`config.mk`:
```
export PLATFORM = asap7
export DESIGN_NAME = decrypt_byte_flat
export DESIGN_NICKNAME = d
export VERILOG_FILES = /design/src/rtl/decrypt_pkg.sv /design/src/rtl/decrypt_byte_if.sv /design/src/rtl/inv_sbox_8.sv /design/src/rtl/decrypt_byte.sv /design/src/flat_wrapper.sv
export SDC_FILE = /design/constraint.sdc
export NUM_CORES = 1
export LEC_CHECK = 0
export BUFFER_PORTS_ARGS = -buffer_cell BUFx4_ASAP7_75t_R
export CORE_AREA = 1.5 1.5 12.6 13.9
export CORNER = BC
export DETAILED_ROUTE_END_ITERATION = 10
export DIE_AREA = 0 0 14.1 15.4
export PLACE_DENSITY = 0.69
export SLEW_MARGIN = 20
export SYNTH_ARGS = -nofsm -noshare
export SYNTH_HDL_FRONTEND = slang
export SYNTH_SLANG_ARGS = --single-unit
```
`constraint.sdc`:
```
# times in ps, capacitances in fF
create_clock -name clk -period 770 [get_ports clk]
set_input_delay 231 -clock clk [delete_from_list [all_inputs] [get_ports clk]]
set_output_delay 231 -clock clk [all_outputs]
set_load 1 [all_outputs]
```
`src/rtl/decrypt_pkg.sv`:
```
// Shared definitions for the byte cipher: whitening key, nibble swap and the
// FIPS-197 forward/inverse S-box tables used by the encryptor and decryptor.
package decrypt_pkg;

  typedef logic [7:0] byte_t;

  localparam byte_t DEFAULT_KEY = 8'h5A;

  localparam byte_t AES_SBOX [0:255] = '{
    8'h63, 8'h7c, 8'h77, 8'h7b, 8'hf2, 8'h6b, 8'h6f, 8'hc5, 8'h30, 8'h01, 8'h67, 8'h2b, 8'hfe, 8'hd7, 8'hab, 8'h76,
    8'hca, 8'h82, 8'hc9, 8'h7d, 8'hfa, 8'h59, 8'h47, 8'hf0, 8'had, 8'hd4, 8'ha2, 8'haf, 8'h9c, 8'ha4, 8'h72, 8'hc0,
    8'hb7, 8'hfd, 8'h93, 8'h26, 8'h36, 8'h3f, 8'hf7, 8'hcc, 8'h34, 8'ha5, 8'he5, 8'hf1, 8'h71, 8'hd8, 8'h31, 8'h15,
    8'h04, 8'hc7, 8'h23, 8'hc3, 8'h18, 8'h96, 8'h05, 8'h9a, 8'h07, 8'h12, 8'h80, 8'he2, 8'heb, 8'h27, 8'hb2, 8'h75,
    8'h09, 8'h83, 8'h2c, 8'h1a, 8'h1b, 8'h6e, 8'h5a, 8'ha0, 8'h52, 8'h3b, 8'hd6, 8'hb3, 8'h29, 8'he3, 8'h2f, 8'h84,
    8'h53, 8'hd1, 8'h00, 8'hed, 8'h20, 8'hfc, 8'hb1, 8'h5b, 8'h6a, 8'hcb, 8'hbe, 8'h39, 8'h4a, 8'h4c, 8'h58, 8'hcf,
    8'hd0, 8'hef, 8'haa, 8'hfb, 8'h43, 8'h4d, 8'h33, 8'h85, 8'h45, 8'hf9, 8'h02, 8'h7f, 8'h50, 8'h3c, 8'h9f, 8'ha8,
    8'h51, 8'ha3, 8'h40, 8'h8f, 8'h92, 8'h9d, 8'h38, 8'hf5, 8'hbc, 8'hb6, 8'hda, 8'h21, 8'h10, 8'hff, 8'hf3, 8'hd2,
    8'hcd, 8'h0c, 8'h13, 8'hec, 8'h5f, 8'h97, 8'h44, 8'h17, 8'hc4, 8'ha7, 8'h7e, 8'h3d, 8'h64, 8'h5d, 8'h19, 8'h73,
    8'h60, 8'h81, 8'h4f, 8'hdc, 8'h22, 8'h2a, 8'h90, 8'h88, 8'h46, 8'hee, 8'hb8, 8'h14, 8'hde, 8'h5e, 8'h0b, 8'hdb,
    8'he0, 8'h32, 8'h3a, 8'h0a, 8'h49, 8'h06, 8'h24, 8'h5c, 8'hc2, 8'hd3, 8'hac, 8'h62, 8'h91, 8'h95, 8'he4, 8'h79,
    8'he7, 8'hc8, 8'h37, 8'h6d, 8'h8d, 8'hd5, 8'h4e, 8'ha9, 8'h6c, 8'h56, 8'hf4, 8'hea, 8'h65, 8'h7a, 8'hae, 8'h08,
    8'hba, 8'h78, 8'h25, 8'h2e, 8'h1c, 8'ha6, 8'hb4, 8'hc6, 8'he8, 8'hdd, 8'h74, 8'h1f, 8'h4b, 8'hbd, 8'h8b, 8'h8a,
    8'h70, 8'h3e, 8'hb5, 8'h66, 8'h48, 8'h03, 8'hf6, 8'h0e, 8'h61, 8'h35, 8'h57, 8'hb9, 8'h86, 8'hc1, 8'h1d, 8'h9e,
    8'he1, 8'hf8, 8'h98, 8'h11, 8'h69, 8'hd9, 8'h8e, 8'h94, 8'h9b, 8'h1e, 8'h87, 8'he9, 8'hce, 8'h55, 8'h28, 8'hdf,
    8'h8c, 8'ha1, 8'h89, 8'h0d, 8'hbf, 8'he6, 8'h42, 8'h68, 8'h41, 8'h99, 8'h2d, 8'h0f, 8'hb0, 8'h54, 8'hbb, 8'h16
  };

  localparam byte_t AES_INV_SBOX [0:255] = '{
    8'h52, 8'h09, 8'h6a, 8'hd5, 8'h30, 8'h36, 8'ha5, 8'h38, 8'hbf, 8'h40, 8'ha3, 8'h9e, 8'h81, 8'hf3, 8'hd7, 8'hfb,
    8'h7c, 8'he3, 8'h39, 8'h82, 8'h9b, 8'h2f, 8'hff, 8'h87, 8'h34, 8'h8e, 8'h43, 8'h44, 8'hc4, 8'hde, 8'he9, 8'hcb,
    8'h54, 8'h7b, 8'h94, 8'h32, 8'ha6, 8'hc2, 8'h23, 8'h3d, 8'hee, 8'h4c, 8'h95, 8'h0b, 8'h42, 8'hfa, 8'hc3, 8'h4e,
    8'h08, 8'h2e, 8'ha1, 8'h66, 8'h28, 8'hd9, 8'h24, 8'hb2, 8'h76, 8'h5b, 8'ha2, 8'h49, 8'h6d, 8'h8b, 8'hd1, 8'h25,
    8'h72, 8'hf8, 8'hf6, 8'h64, 8'h86, 8'h68, 8'h98, 8'h16, 8'hd4, 8'ha4, 8'h5c, 8'hcc, 8'h5d, 8'h65, 8'hb6, 8'h92,
    8'h6c, 8'h70, 8'h48, 8'h50, 8'hfd, 8'hed, 8'hb9, 8'hda, 8'h5e, 8'h15, 8'h46, 8'h57, 8'ha7, 8'h8d, 8'h9d, 8'h84,
    8'h90, 8'hd8, 8'hab, 8'h00, 8'h8c, 8'hbc, 8'hd3, 8'h0a, 8'hf7, 8'he4, 8'h58, 8'h05, 8'hb8, 8'hb3, 8'h45, 8'h06,
    8'hd0, 8'h2c, 8'h1e, 8'h8f, 8'hca, 8'h3f, 8'h0f, 8'h02, 8'hc1, 8'haf, 8'hbd, 8'h03, 8'h01, 8'h13, 8'h8a, 8'h6b,
    8'h3a, 8'h91, 8'h11, 8'h41, 8'h4f, 8'h67, 8'hdc, 8'hea, 8'h97, 8'hf2, 8'hcf, 8'hce, 8'hf0, 8'hb4, 8'he6, 8'h73,
    8'h96, 8'hac, 8'h74, 8'h22, 8'he7, 8'had, 8'h35, 8'h85, 8'he2, 8'hf9, 8'h37, 8'he8, 8'h1c, 8'h75, 8'hdf, 8'h6e,
    8'h47, 8'hf1, 8'h1a, 8'h71, 8'h1d, 8'h29, 8'hc5, 8'h89, 8'h6f, 8'hb7, 8'h62, 8'h0e, 8'haa, 8'h18, 8'hbe, 8'h1b,
    8'hfc, 8'h56, 8'h3e, 8'h4b, 8'hc6, 8'hd2, 8'h79, 8'h20, 8'h9a, 8'hdb, 8'hc0, 8'hfe, 8'h78, 8'hcd, 8'h5a, 8'hf4,
    8'h1f, 8'hdd, 8'ha8, 8'h33, 8'h88, 8'h07, 8'hc7, 8'h31, 8'hb1, 8'h12, 8'h10, 8'h59, 8'h27, 8'h80, 8'hec, 8'h5f,
    8'h60, 8'h51, 8'h7f, 8'ha9, 8'h19, 8'hb5, 8'h4a, 8'h0d, 8'h2d, 8'he5, 8'h7a, 8'h9f, 8'h93, 8'hc9, 8'h9c, 8'hef,
    8'ha0, 8'he0, 8'h3b, 8'h4d, 8'hae, 8'h2a, 8'hf5, 8'hb0, 8'hc8, 8'heb, 8'hbb, 8'h3c, 8'h83, 8'h53, 8'h99, 8'h61,
    8'h17, 8'h2b, 8'h04, 8'h7e, 8'hba, 8'h77, 8'hd6, 8'h26, 8'he1, 8'h69, 8'h14, 8'h63, 8'h55, 8'h21, 8'h0c, 8'h7d
  };

  function automatic byte_t swap_nibbles(input byte_t b);
    return {b[3:0], b[7:4]};
  endfunction

  // Forward direction, used by the encryptor and by round-trip checks.
  function automatic byte_t encrypt(input byte_t p, input byte_t key);
    return swap_nibbles(AES_SBOX[p]) ^ key;
  endfunction

endpackage

```
`src/rtl/decrypt_byte_if.sv`:
```
// Ciphertext-in / plaintext-out byte stream with valid qualifiers.
interface decrypt_byte_if;
  import decrypt_pkg::*;

  byte_t din;
  logic  din_valid;
  byte_t dout;
  logic  dout_valid;

  modport master (output din, output din_valid, input dout, input dout_valid);
  modport slave  (input din, input din_valid, output dout, output dout_valid);
endinterface

```
`src/rtl/inv_sbox_8.sv`:
```
// Purely combinational FIPS-197 inverse S-box lookup.
module inv_sbox_8
  import decrypt_pkg::*;
(
  input  byte_t sin,
  output byte_t sout
);

  // NOTE: every always_comb output gets a default first so no path can infer a latch.
  always_comb begin
    sout = 8'h00;
    sout = AES_INV_SBOX[sin];
  end

endmodule

```
`src/rtl/decrypt_byte.sv`:
```
// Single-byte decryption stage: un-whiten, nibble swap, inverse S-box, then
// one register stage with a valid qualifier.
module decrypt_byte
  import decrypt_pkg::*;
#(
  parameter byte_t KEY = DEFAULT_KEY
) (
  input  logic           clk,
  input  logic           rst_n,
  decrypt_byte_if.slave  bus
);

  byte_t unpermuted;
  byte_t plain;
  byte_t dout_q;
  logic  dout_valid_q;

  assign unpermuted = swap_nibbles(bus.din ^ KEY);

  inv_sbox_8 u_inv_sbox (
    .sin  (unpermuted),
    .sout (plain)
  );

  // NOTE: sequential state uses non-blocking assignments so every flop samples pre-edge values.
  always_ff @(posedge clk) begin
    if (!rst_n) begin
      dout_q       <= 8'h00;
      dout_valid_q <= 1'b0;
    end else begin
      dout_valid_q <= bus.din_valid;
      // dout keeps the last plaintext across idle cycles.
      if (bus.din_valid) dout_q <= plain;
    end
  end

  assign bus.dout       = dout_q;
  assign bus.dout_valid = dout_valid_q;

endmodule

```
`src/flat_wrapper.sv`:
```
// flat-port wrapper written by rule: the top's interface ports become plain ports
module decrypt_byte_flat import decrypt_pkg::*;
#(
  parameter byte_t KEY = DEFAULT_KEY
)
  (clk, rst_n, bus_din, bus_din_valid, bus_dout, bus_dout_valid);
  decrypt_byte_if bus_i ();
  input  logic clk;
  input  logic rst_n;
  input wire logic [$bits(bus_i.din)-1:0] bus_din;
  input wire logic [$bits(bus_i.din_valid)-1:0] bus_din_valid;
  output wire logic [$bits(bus_i.dout)-1:0] bus_dout;
  output wire logic [$bits(bus_i.dout_valid)-1:0] bus_dout_valid;
  assign bus_i.din = bus_din;
  assign bus_i.din_valid = bus_din_valid;
  assign bus_dout = bus_i.dout;
  assign bus_dout_valid = bus_i.dout_valid;
  decrypt_byte #(.KEY(KEY)) u_core (.clk(clk), .rst_n(rst_n), .bus(bus_i));
endmodule
```
==> flow_summary.ini, run 1 <==
[logic_synthesis]
synth_cell_types = 41
synth_comb_area_leader = compound AO/OA/AOI/OAI gates
syn_inst = 589
seq_area_frac_synth_pct = 4.38
ys_top_cells_by_area = AO21x1 (15%), OA21x2 (7.8%), BUFx2 (5.8%), NAND2x1 (5.7%), OA211x2 (5.5%)
yosys_warnings = 1
synth-seq-cells = 9
yosysTopAreaCell = AO21x1
syn_nets = 600
synth_top_area_share_pct = 14.9
synth_fa_ha_area_share_pct = 0.219
synth_area_um2 = 59.9
synth_xor_area_share_pct = 1.61
async_flop_share_pct = 0
synth-simple-area-share_pct = 29.6
synth_flop_cell = DFFHQNx1
synth_compound_area_share_pct = 51.4
syn_area_per_cell_um2 = 0.102

[critical_path]
arrival_ps = 602
path_max_fanout = 90
critPathKind = in2reg
required_ps = 802
worstSetupEndpointType = register
cp-start-kind = input pin

[route]
wl_per_cell_um = 2.95
routed.top_layer = M6
ant_nets = 0
wl_m2_um = 528
route.detailed.drc = 0
viasPerCell = 9.80
vias = 6145
wl_m3_um = 882
wl_m4_um = 351
drt_iter0_markers = 456
drt-pass1-iter-count = 4
wl_um = 1850

[cells_and_area]
most-common-layout-cells = AO21x1 (102), OA21x2 (46), NAND2x1 (39)
final_cells = 627
drive_above_1_share_pct = 31.7
fin_nets = 549
final_common_cell = AO21x1
area_growth_pct = -2.56
diodes = 0
final_core_util_pct = 43.4

[clocking]
htree_levels = 1
cts_buffers = 3
postCtsSetupRepairBufs = 0
ctsHoldBuffers = 0
clock_latency_ps = 35
cts_resized = 0
cts_tree = built
clkSinkCount = 9
path_clk_slew_ps = 10
clock-root-buffer = BUFx4
ctsLongestPathBuffers = 2

[timing]
fin_crit_ps = 570
slew_headroom_pct = 33.8
setup_violations = 0
tightestPinTransition_ps = 212
fin_skew_ps = 0
max_freq_ghz = 1.75
grt_setup_unrepaired = false
fin_ws_ps = 200
drv_slew = 0
period_share_pct = 74.0
fin_tns_setup_ps = 0
hold_viol_final = 0

[place]
place_congestion = 0.654
portBuffers = 19
dp_hpwl_um = 1190
placed_cells = 623
dp_slack_ps = 206

[global_route]
overflow = 0
grt_pass1_wl_um = 2820
grt_max_degree = 91
grtUsageTotal_pct = 9.78
grt_pass1_vias = 5068

[run_status]
outcome = finished clean

[pwr]
clockPowerShare_pct = 11.2
pwr-share-seq_pct = 13.4
switching_power_mw = 0.0680
sw_frac_of_total_pct = 44.7
p_leak_nw = 36.0
comb_power_share_pct = 75.4
ir_drop_mv = 1.12
finalPower_mw = 0.152
p_per_area_mw_per_mm2 = 2610
p_int_mw = 0.0841

[worst_hold_path]
hold_class = reg2reg

[die]
dieArea_um2 = 217
die_height_um = 15.4
core_um2 = 135
initial_utilization_pct = 44.5
die_x_um = 14.1
rows = 45
pin_count = 20

[flow_run]
maxCapViolCount = 0
per-stage QoR:
step	cell area (µm²)	hold slack [ps]
6_report	58.4	48.0
5_1_grt	58.4	49.6
4_1_cts	58.4	48.6
3_5_place_dp	58.0	48.1
3_3_place_gp	58.0	47.6
2_1_floorplan	59.9	47.8
cell usage after synthesis (all sizes together) (2+ instances only):
master and instances:
AO22 6, OAI21 17, AND2 35, AO221 21, AOI21 12, OR2 11, OA211 28, AND3 28
OAI22 3, AOI221 3, OR3 30, NOR2 21, AO21 103, AO32 21, AND5 2, DFFHQN 9
OA22 3, AOI22 4, BUF 77, XNOR2 4, AO222 6, INV 22, AND4 9, XOR2 2
NAND2 41, OA21 46, OR4 16, AOI211 4
critical path, cell delays in order:
cell and delay, ps:
BUFx4 43, INVx1 96, BUFx3 49, OA21x2 22, OA21x2 16, OR5x1 30, AND4x1 14, AO32x1 22
AO21x1 16
power by group through the flow:
| stage | Sequential, mW | Combinational [mW] | Clock, mW |
|---|---|---|---|
| after floorplan | 0.0208 | 0.102 | 0 |
| after global placement | 0.0208 | 0.110 | 0 |
| after detailed placement | 0.0209 | 0.111 | 0 |
| after CTS | 0.0204 | 0.111 | 0.0173 |
| after global routing | 0.0204 | 0.117 | 0.0181 |
| final | 0.0204 | 0.115 | 0.0171 |
layout make-up:
type	instances	area (µm²)
inverter	22	1.01
timing repair buffer	21	2.11
multi-input combinational	481	49.6
tap	90	2.62
fill	703	76.1
clock buffer	4	0.379
sequential	9	2.62
flip-flops by register name, summed over array words and instances, names as in the netlist:
register,cells
u_core.bus.dout,8
u_core.bus.dout_valid,1
metal layers:
| metal | vias up | global-route usage [%] |
|---|---|---|
| M7 | - | 0 |
| M6 | 0 | 0 |
| M5 | 4 | 2.28 |
| M4 | 112 | 2.82 |
| M3 | 840 | 19.0 |
| M2 | 3066 | 23.3 |
| M1 | 2123 | - |
worst paths after layout:
path	startpoint	endpoint	slack, ps	depth (start not counted)
setup / recovery	bus_din[6]	u_core.bus.dout[4]	200	9
hold / removal	u_core.bus.dout[3]	u_core.bus.dout[3]	48	3
setup reg to reg	u_core.bus.dout[4]	u_core.bus.dout[4]	680	3
hold reg to reg	u_core.bus.dout[3]	u_core.bus.dout[3]	48	3
logic make-up after synthesis:
group	Yosys count
flops	9
buf+inv	99
compound gates	279
fa+ha+maj	1
xor+xnor	6
simple gates	195
Note: power is estimated with default switching activity, not from simulation.
==> inputs of run 2 (changes only) <==
--- a/config.mk
+++ b/config.mk
@@ -10,7 +10,7 @@
 export CORNER = BC
 export DETAILED_ROUTE_END_ITERATION = 10
 export DIE_AREA = 0 0 14.1 15.4
-export PLACE_DENSITY = 0.69
+export PLACE_DENSITY = 0.71
 export SLEW_MARGIN = 20
 export SYNTH_ARGS = -nofsm -noshare
 export SYNTH_HDL_FRONTEND = slang
==> constraint.sdc (replaced) <==
# times in ps, capacitances in fF
create_clock -name clk -period 460 [get_ports clk]
set_input_delay 138 -clock clk [delete_from_list [all_inputs] [get_ports clk]]
set_output_delay 138 -clock clk [all_outputs]
set_load 1 [all_outputs]
==> flow_summary.ini, run 2 (synthesis gave the netlist of run 1 again) <==
[cells_and_area]
drive_above_1_share_pct = 33.3
largest_register_ffs = 8
fill_cells = 725
most-common-layout-cells = AO21x1 (102), OA21x2 (46), NAND2x1 (39)
area_growth_pct = -0.0736
final_cells = 640
diodes = 0
final_common_cell = AO21x1
final_cell_area_um2 = 59.9
final_core_util_pct = 44.5
fin_nets = 562

[place]
dp_slack_ps = 62.3
dpl-instance-area_um2 = 59.5
portBuffers = 19
placed_cells = 636
place_congestion = 0.699
dp_hpwl_um = 1310

[route]
wl_m4_um = 370
ant_nets = 0
route.detailed.drc = 0
drt_iter0_markers = 379
wl_um = 1910
wl_m3_um = 902
wl_m2_um = 540
drt-pass1-iter-count = 4
viasPerCell = 9.76
vias = 6246
wl_per_cell_um = 2.99

[critical_path]
critPathKind = in2reg
required_ps = 491
worstPathCellList = BUFx4, INVx2, AND2x2, AO222x2, AO32x1, AO32x1, AO221x1, AO21x2
cp-start-kind = input pin
crit_path_top_delay_cell = INVx2
cp_common_cell = AO32x1
worstSetupEndpointType = register
critPathMaxStageDelay_ps = 58
crit_family = compound AO/OA/AOI/OAI gates
arrival_ps = 403
path_buf_inv = 2
r2r-start = u_core.bus.dout[4]
path_max_fanout = 44
cp-startpoint = bus_din[5]

[global_route]
grt_pass1_wl_um = 2870
overflow = 0
grt_max_degree = 49
grt_pass1_vias = 5260
grtUsageTotal_pct = 10.0

[clocking]
postCtsSetupRepairBufs = 0
cts_resized = 0
ctsHoldBuffers = 0
path_clk_slew_ps = 10
cts_buffers = 3
cts_tree = built
clkSinkCount = 9
ctsLongestPathBuffers = 2
clock_latency_ps = 34
htree_levels = 1
clock-root-buffer = BUFx4

[pwr]
p_leak_nw = 37.2
finalPower_mw = 0.255
p_per_area_mw_per_mm2 = 4270
ir_drop_mv = 2.17

[worst_hold_path]
hold_class = reg2reg
min_from = u_core.bus.dout[3]

[run_status]
outcome = finished clean

[timing]
hold_viol_final = 0
fin_skew_ps = 0
drv_slew = 0
period_share_pct = 80.9
grt_setup_unrepaired = false
fin_crit_ps = 372
slew_headroom_pct = 63.2
tightestPinTransition_ps = 118
max_freq_ghz = 2.69
fin_ws_ps = 87.9
setup_violations = 0
holdWs_ps = 47.5
fin_tns_setup_ps = 0

[die]
core_um2 = 135
pin_count = 20
initial_utilization_pct = 44.5
die_x_um = 14.1
die_height_um = 15.4
rows = 45
dieArea_um2 = 217

[flow_run]
maxCapViolCount = 0
## run 2: path summary, 6_finish.rpt
kind | to | slack, ps | cells past startpoint
setup / recovery | u_core.bus.dout[1] | 88 | 8
hold / removal | u_core.bus.dout[3] | 48 | 3
setup reg to reg | u_core.bus.dout[4] | 370 | 3
hold reg to reg | u_core.bus.dout[3] | 48 | 3
## run 2: power breakdown
part	internal [mW]	switching, mW	total (mW)
clock network	0.0183	0.00992	0.0282
registers	0.0331	0.000978	0.0341
logic	0.0886	0.104	0.193
## run 2: metal layers
layer / global-route usage, % / share of wire [%] / vias up
M7: 0 / 0 / -
M6: 0 / 0.21 / 0
M5: 2.73 / 4.9 / 8
M4: 3.18 / 19 / 125
M3: 19.7 / 47 / 818
M2: 23.0 / 28 / 3146
M1: - / - / 2149
## run 2: worst min-delay path, stage by stage, from the launching register on
cell and delay (ps):
DFFHQNx1 34, INVx1 8, OAI21x1 9, AOI221x1 7
## run 2: layout make-up
| cell class | count | area (µm²) | area share [%] |
|---|---|---|---|
| Multi-Input combinational cell | 481 | 49.6 | 82.9 |
| Sequential cell | 9 | 2.62 | 4.38 |
| Clock buffer | 4 | 0.379 | 0.633 |
| Tap cell | 90 | 2.62 | 4.38 |
| Timing Repair Buffer | 34 | 3.60 | 6.02 |
| Inverter | 22 | 1.01 | 1.68 |
==> inputs of run 3 (changes only) <==
--- a/config.mk
+++ b/config.mk
@@ -5,12 +5,13 @@
 export SDC_FILE = /design/constraint.sdc
 export NUM_CORES = 1
 export LEC_CHECK = 0
+export ABC_AREA = 1
 export BUFFER_PORTS_ARGS = -buffer_cell BUFx4_ASAP7_75t_R
-export CORE_AREA = 1.5 1.5 12.6 13.9
+export CORE_AREA = 1.5 1.5 12.7 14
 export CORNER = BC
 export DETAILED_ROUTE_END_ITERATION = 10
-export DIE_AREA = 0 0 14.1 15.4
-export PLACE_DENSITY = 0.71
+export DIE_AREA = 0 0 14.2 15.5
+export PLACE_DENSITY = 0.68
 export SLEW_MARGIN = 20
 export SYNTH_ARGS = -nofsm -noshare
 export SYNTH_HDL_FRONTEND = slang
==> constraint.sdc (replaced) <==
# times in ps, capacitances in fF
create_clock -name clk -period 380 [get_ports clk]
set_input_delay 114 -clock clk [delete_from_list [all_inputs] [get_ports clk]]
set_output_delay 114 -clock clk [all_outputs]
set_load 1 [all_outputs]
==> flow_summary.ini, run 3 <==
[critical_path]
critPathMaxStageDelay_ps = 33
critPathKind = in2reg
worstPathCellList = BUFx4, INVx2, BUFx3, NAND2x1, NAND2x1, AND2x2, NOR2x1, OAI21x1, NAND3x1, NAND2x1, AOI21x1
cp_common_cell = NAND2x1
r2r_cells = 2
rrSetupSlack_ps = 307
r2r_end = u_core.bus.dout[4]
worstSetupEndpointType = register
cp-start-kind = input pin
required_ps = 404
r2r-start = u_core.bus.dout[4]
crit_path_top_delay_cell = BUFx4
cp-startpoint = bus_din[4]
path_buf_inv = 3
path_max_fanout = 21
arrival_ps = 331
crit_family = simple AND/OR/NAND/NOR gates

[pwr]
pwr-share-seq_pct = 12.4
switching_power_mw = 0.178
clockPowerShare_pct = 10.5
ir_drop_mv = 3.15
p_leak_nw = 34.8
comb_power_share_pct = 77.1
sw_frac_of_total_pct = 54.2
p_per_area_mw_per_mm2 = 5340
finalPower_mw = 0.328
p_int_mw = 0.150

[logic_synthesis]
synth_flop_cell = DFFHQNx1
syn_area_per_cell_um2 = 0.105
yosys_warnings = 1
synth-seq-cells = 9
synth_area_um2 = 59.9
synth_cell_types = 30
syn_inst = 570
syn_nets = 581
async_flop_share_pct = 0
ys_top_cells_by_area = AOI21x1 (21%), NAND2x1 (15%), OAI21x1 (14%), NOR2x1 (7.2%), AO21x1 (5.8%)
seq_area_frac_synth_pct = 4.38
synth_most_common_cell = AOI21x1
yosysTopAreaCell = AOI21x1
synth_commonest_cells = AOI21x1 (109), NAND2x1 (105), OAI21x1 (73), NOR2x1 (49), AO21x1 (40)
synth_top_area_share_pct = 21.2

[cells_and_area]
diodes = 0
seq_area_um2 = 2.62
fin_nets = 574
final_cells = 652
fill_cells = 716
drive_above_1_share_pct = 22.2
area_growth_pct = 2.68
final_cell_area_um2 = 61.5
multi_input_area_um2 = 50.8
final_common_cell = AOI21x1
most-common-layout-cells = AOI21x1 (109), NAND2x1 (105), OAI21x1 (73)
largest_register_ffs = 8
final_core_util_pct = 45.3

[route]
wl_per_cell_um = 2.71
wl_m3_um = 889
viasPerCell = 7.95
wl_m2_um = 551
route.detailed.drc = 0
drt_iter0_markers = 158
wl_m4_um = 283
ant_nets = 0
vias = 5185
wl_um = 1770
drt-pass1-iter-count = 4

[timing]
period_share_pct = 80.7
setup_violations = 0
drv_slew = 0
slew_headroom_pct = 59.3
fin_skew_ps = 0
tightestPinTransition_ps = 130
hold_viol_final = 0
fin_ws_ps = 73.2
max_freq_ghz = 3.26
holdWs_ps = 45.6
fin_crit_ps = 307
grt_setup_unrepaired = false
fin_tns_setup_ps = 0

[clocking]
clock-root-buffer = BUFx4
clock_latency_ps = 35
clkSinkCount = 9
ctsHoldBuffers = 0
path_clk_slew_ps = 10
cts_buffers = 3
htree_levels = 1
cts_resized = 0
ctsLongestPathBuffers = 2
cts_tree = built
postCtsSetupRepairBufs = 0

[die]
core_um2 = 136
dieArea_um2 = 220
pin_count = 20
rows = 45
die_x_um = 14.2
initial_utilization_pct = 44.1
die_height_um = 15.5

[place]
dp_slack_ps = 40.5
place_congestion = 0.666
dp_hpwl_um = 1390
placed_cells = 648
dpl-instance-area_um2 = 61.1
portBuffers = 19

[global_route]
overflow = 0
grtUsageTotal_pct = 9.76
grt_max_degree = 36
grt_pass1_wl_um = 2690
grt_pass1_vias = 4667

[worst_hold_path]
hold_class = reg2reg
min_from = u_core.bus.dout[5]
worstHoldEndpoint = u_core.bus.dout[5]
hold_depth = 2

[run_status]
outcome = finished clean

[flow_run]
maxCapViolCount = 0
run 3: tightest hold or removal path, stage by stage (launching register included):
cell	delay (ps)
DFFHQNx1	36
AO21x1	15
AOI21x1	5
run 3: layout make-up:
type | count | area share [%]
flip-flops and latches | 9 | 4.27
inverters | 36 | 3.01
repair buffers | 31 | 5.24
clock buffers | 4 | 0.616
multi-input cells | 482 | 82.6
well taps | 90 | 4.27
run 3: cells by family (layout without fill, tap and decap cells):
logic type | after synthesis | in the layout | share of synthesized area, %
xor+xnor | 8 | 8 | 2.14
simple gates | 212 | 212 | 33.8
compound gates | 262 | 262 | 48.9
flops | 9 | 9 | 4.38
buf+inv | 79 | 71 | 10.8
run 3: layer usage:
metal | part of all wire [%] | global-route usage [%] | up-vias
M1 | - | - | 1904
M2 | 31 | 21.7 | 2742
M3 | 50 | 20.0 | 488
M4 | 16 | 3.66 | 47
M5 | 2.4 | 1.73 | 4
M6 | 0.11 | 0 | 0
M7 | 0 | 0 | -
run 3: worst max-delay path by stage:
stage / end / slack [ps] / depth (start not counted)
3_3_place_gp: u_core.bus.dout[7] / 48 / 11
3_5_place_dp: u_core.bus.dout[7] / 41 / 11
5_1_grt: u_core.bus.dout[3] / 73 / 11
6_report: u_core.bus.dout[3] / 73 / 11
4_1_cts: u_core.bus.dout[3] / 81 / 11
2_1_floorplan: u_core.bus.dout[7] / 112 / 10
run 3: power by group through the flow:
stage | registers (mW) | clock network (mW) | logic, mW
2_1_floorplan | 0.0414 | 0 | 0.221
3_3_place_gp | 0.0415 | 0 | 0.248
3_5_place_dp | 0.0416 | 0 | 0.249
4_1_cts | 0.0406 | 0.0352 | 0.249
5_1_grt | 0.0408 | 0.0367 | 0.260
6_report | 0.0406 | 0.0346 | 0.253
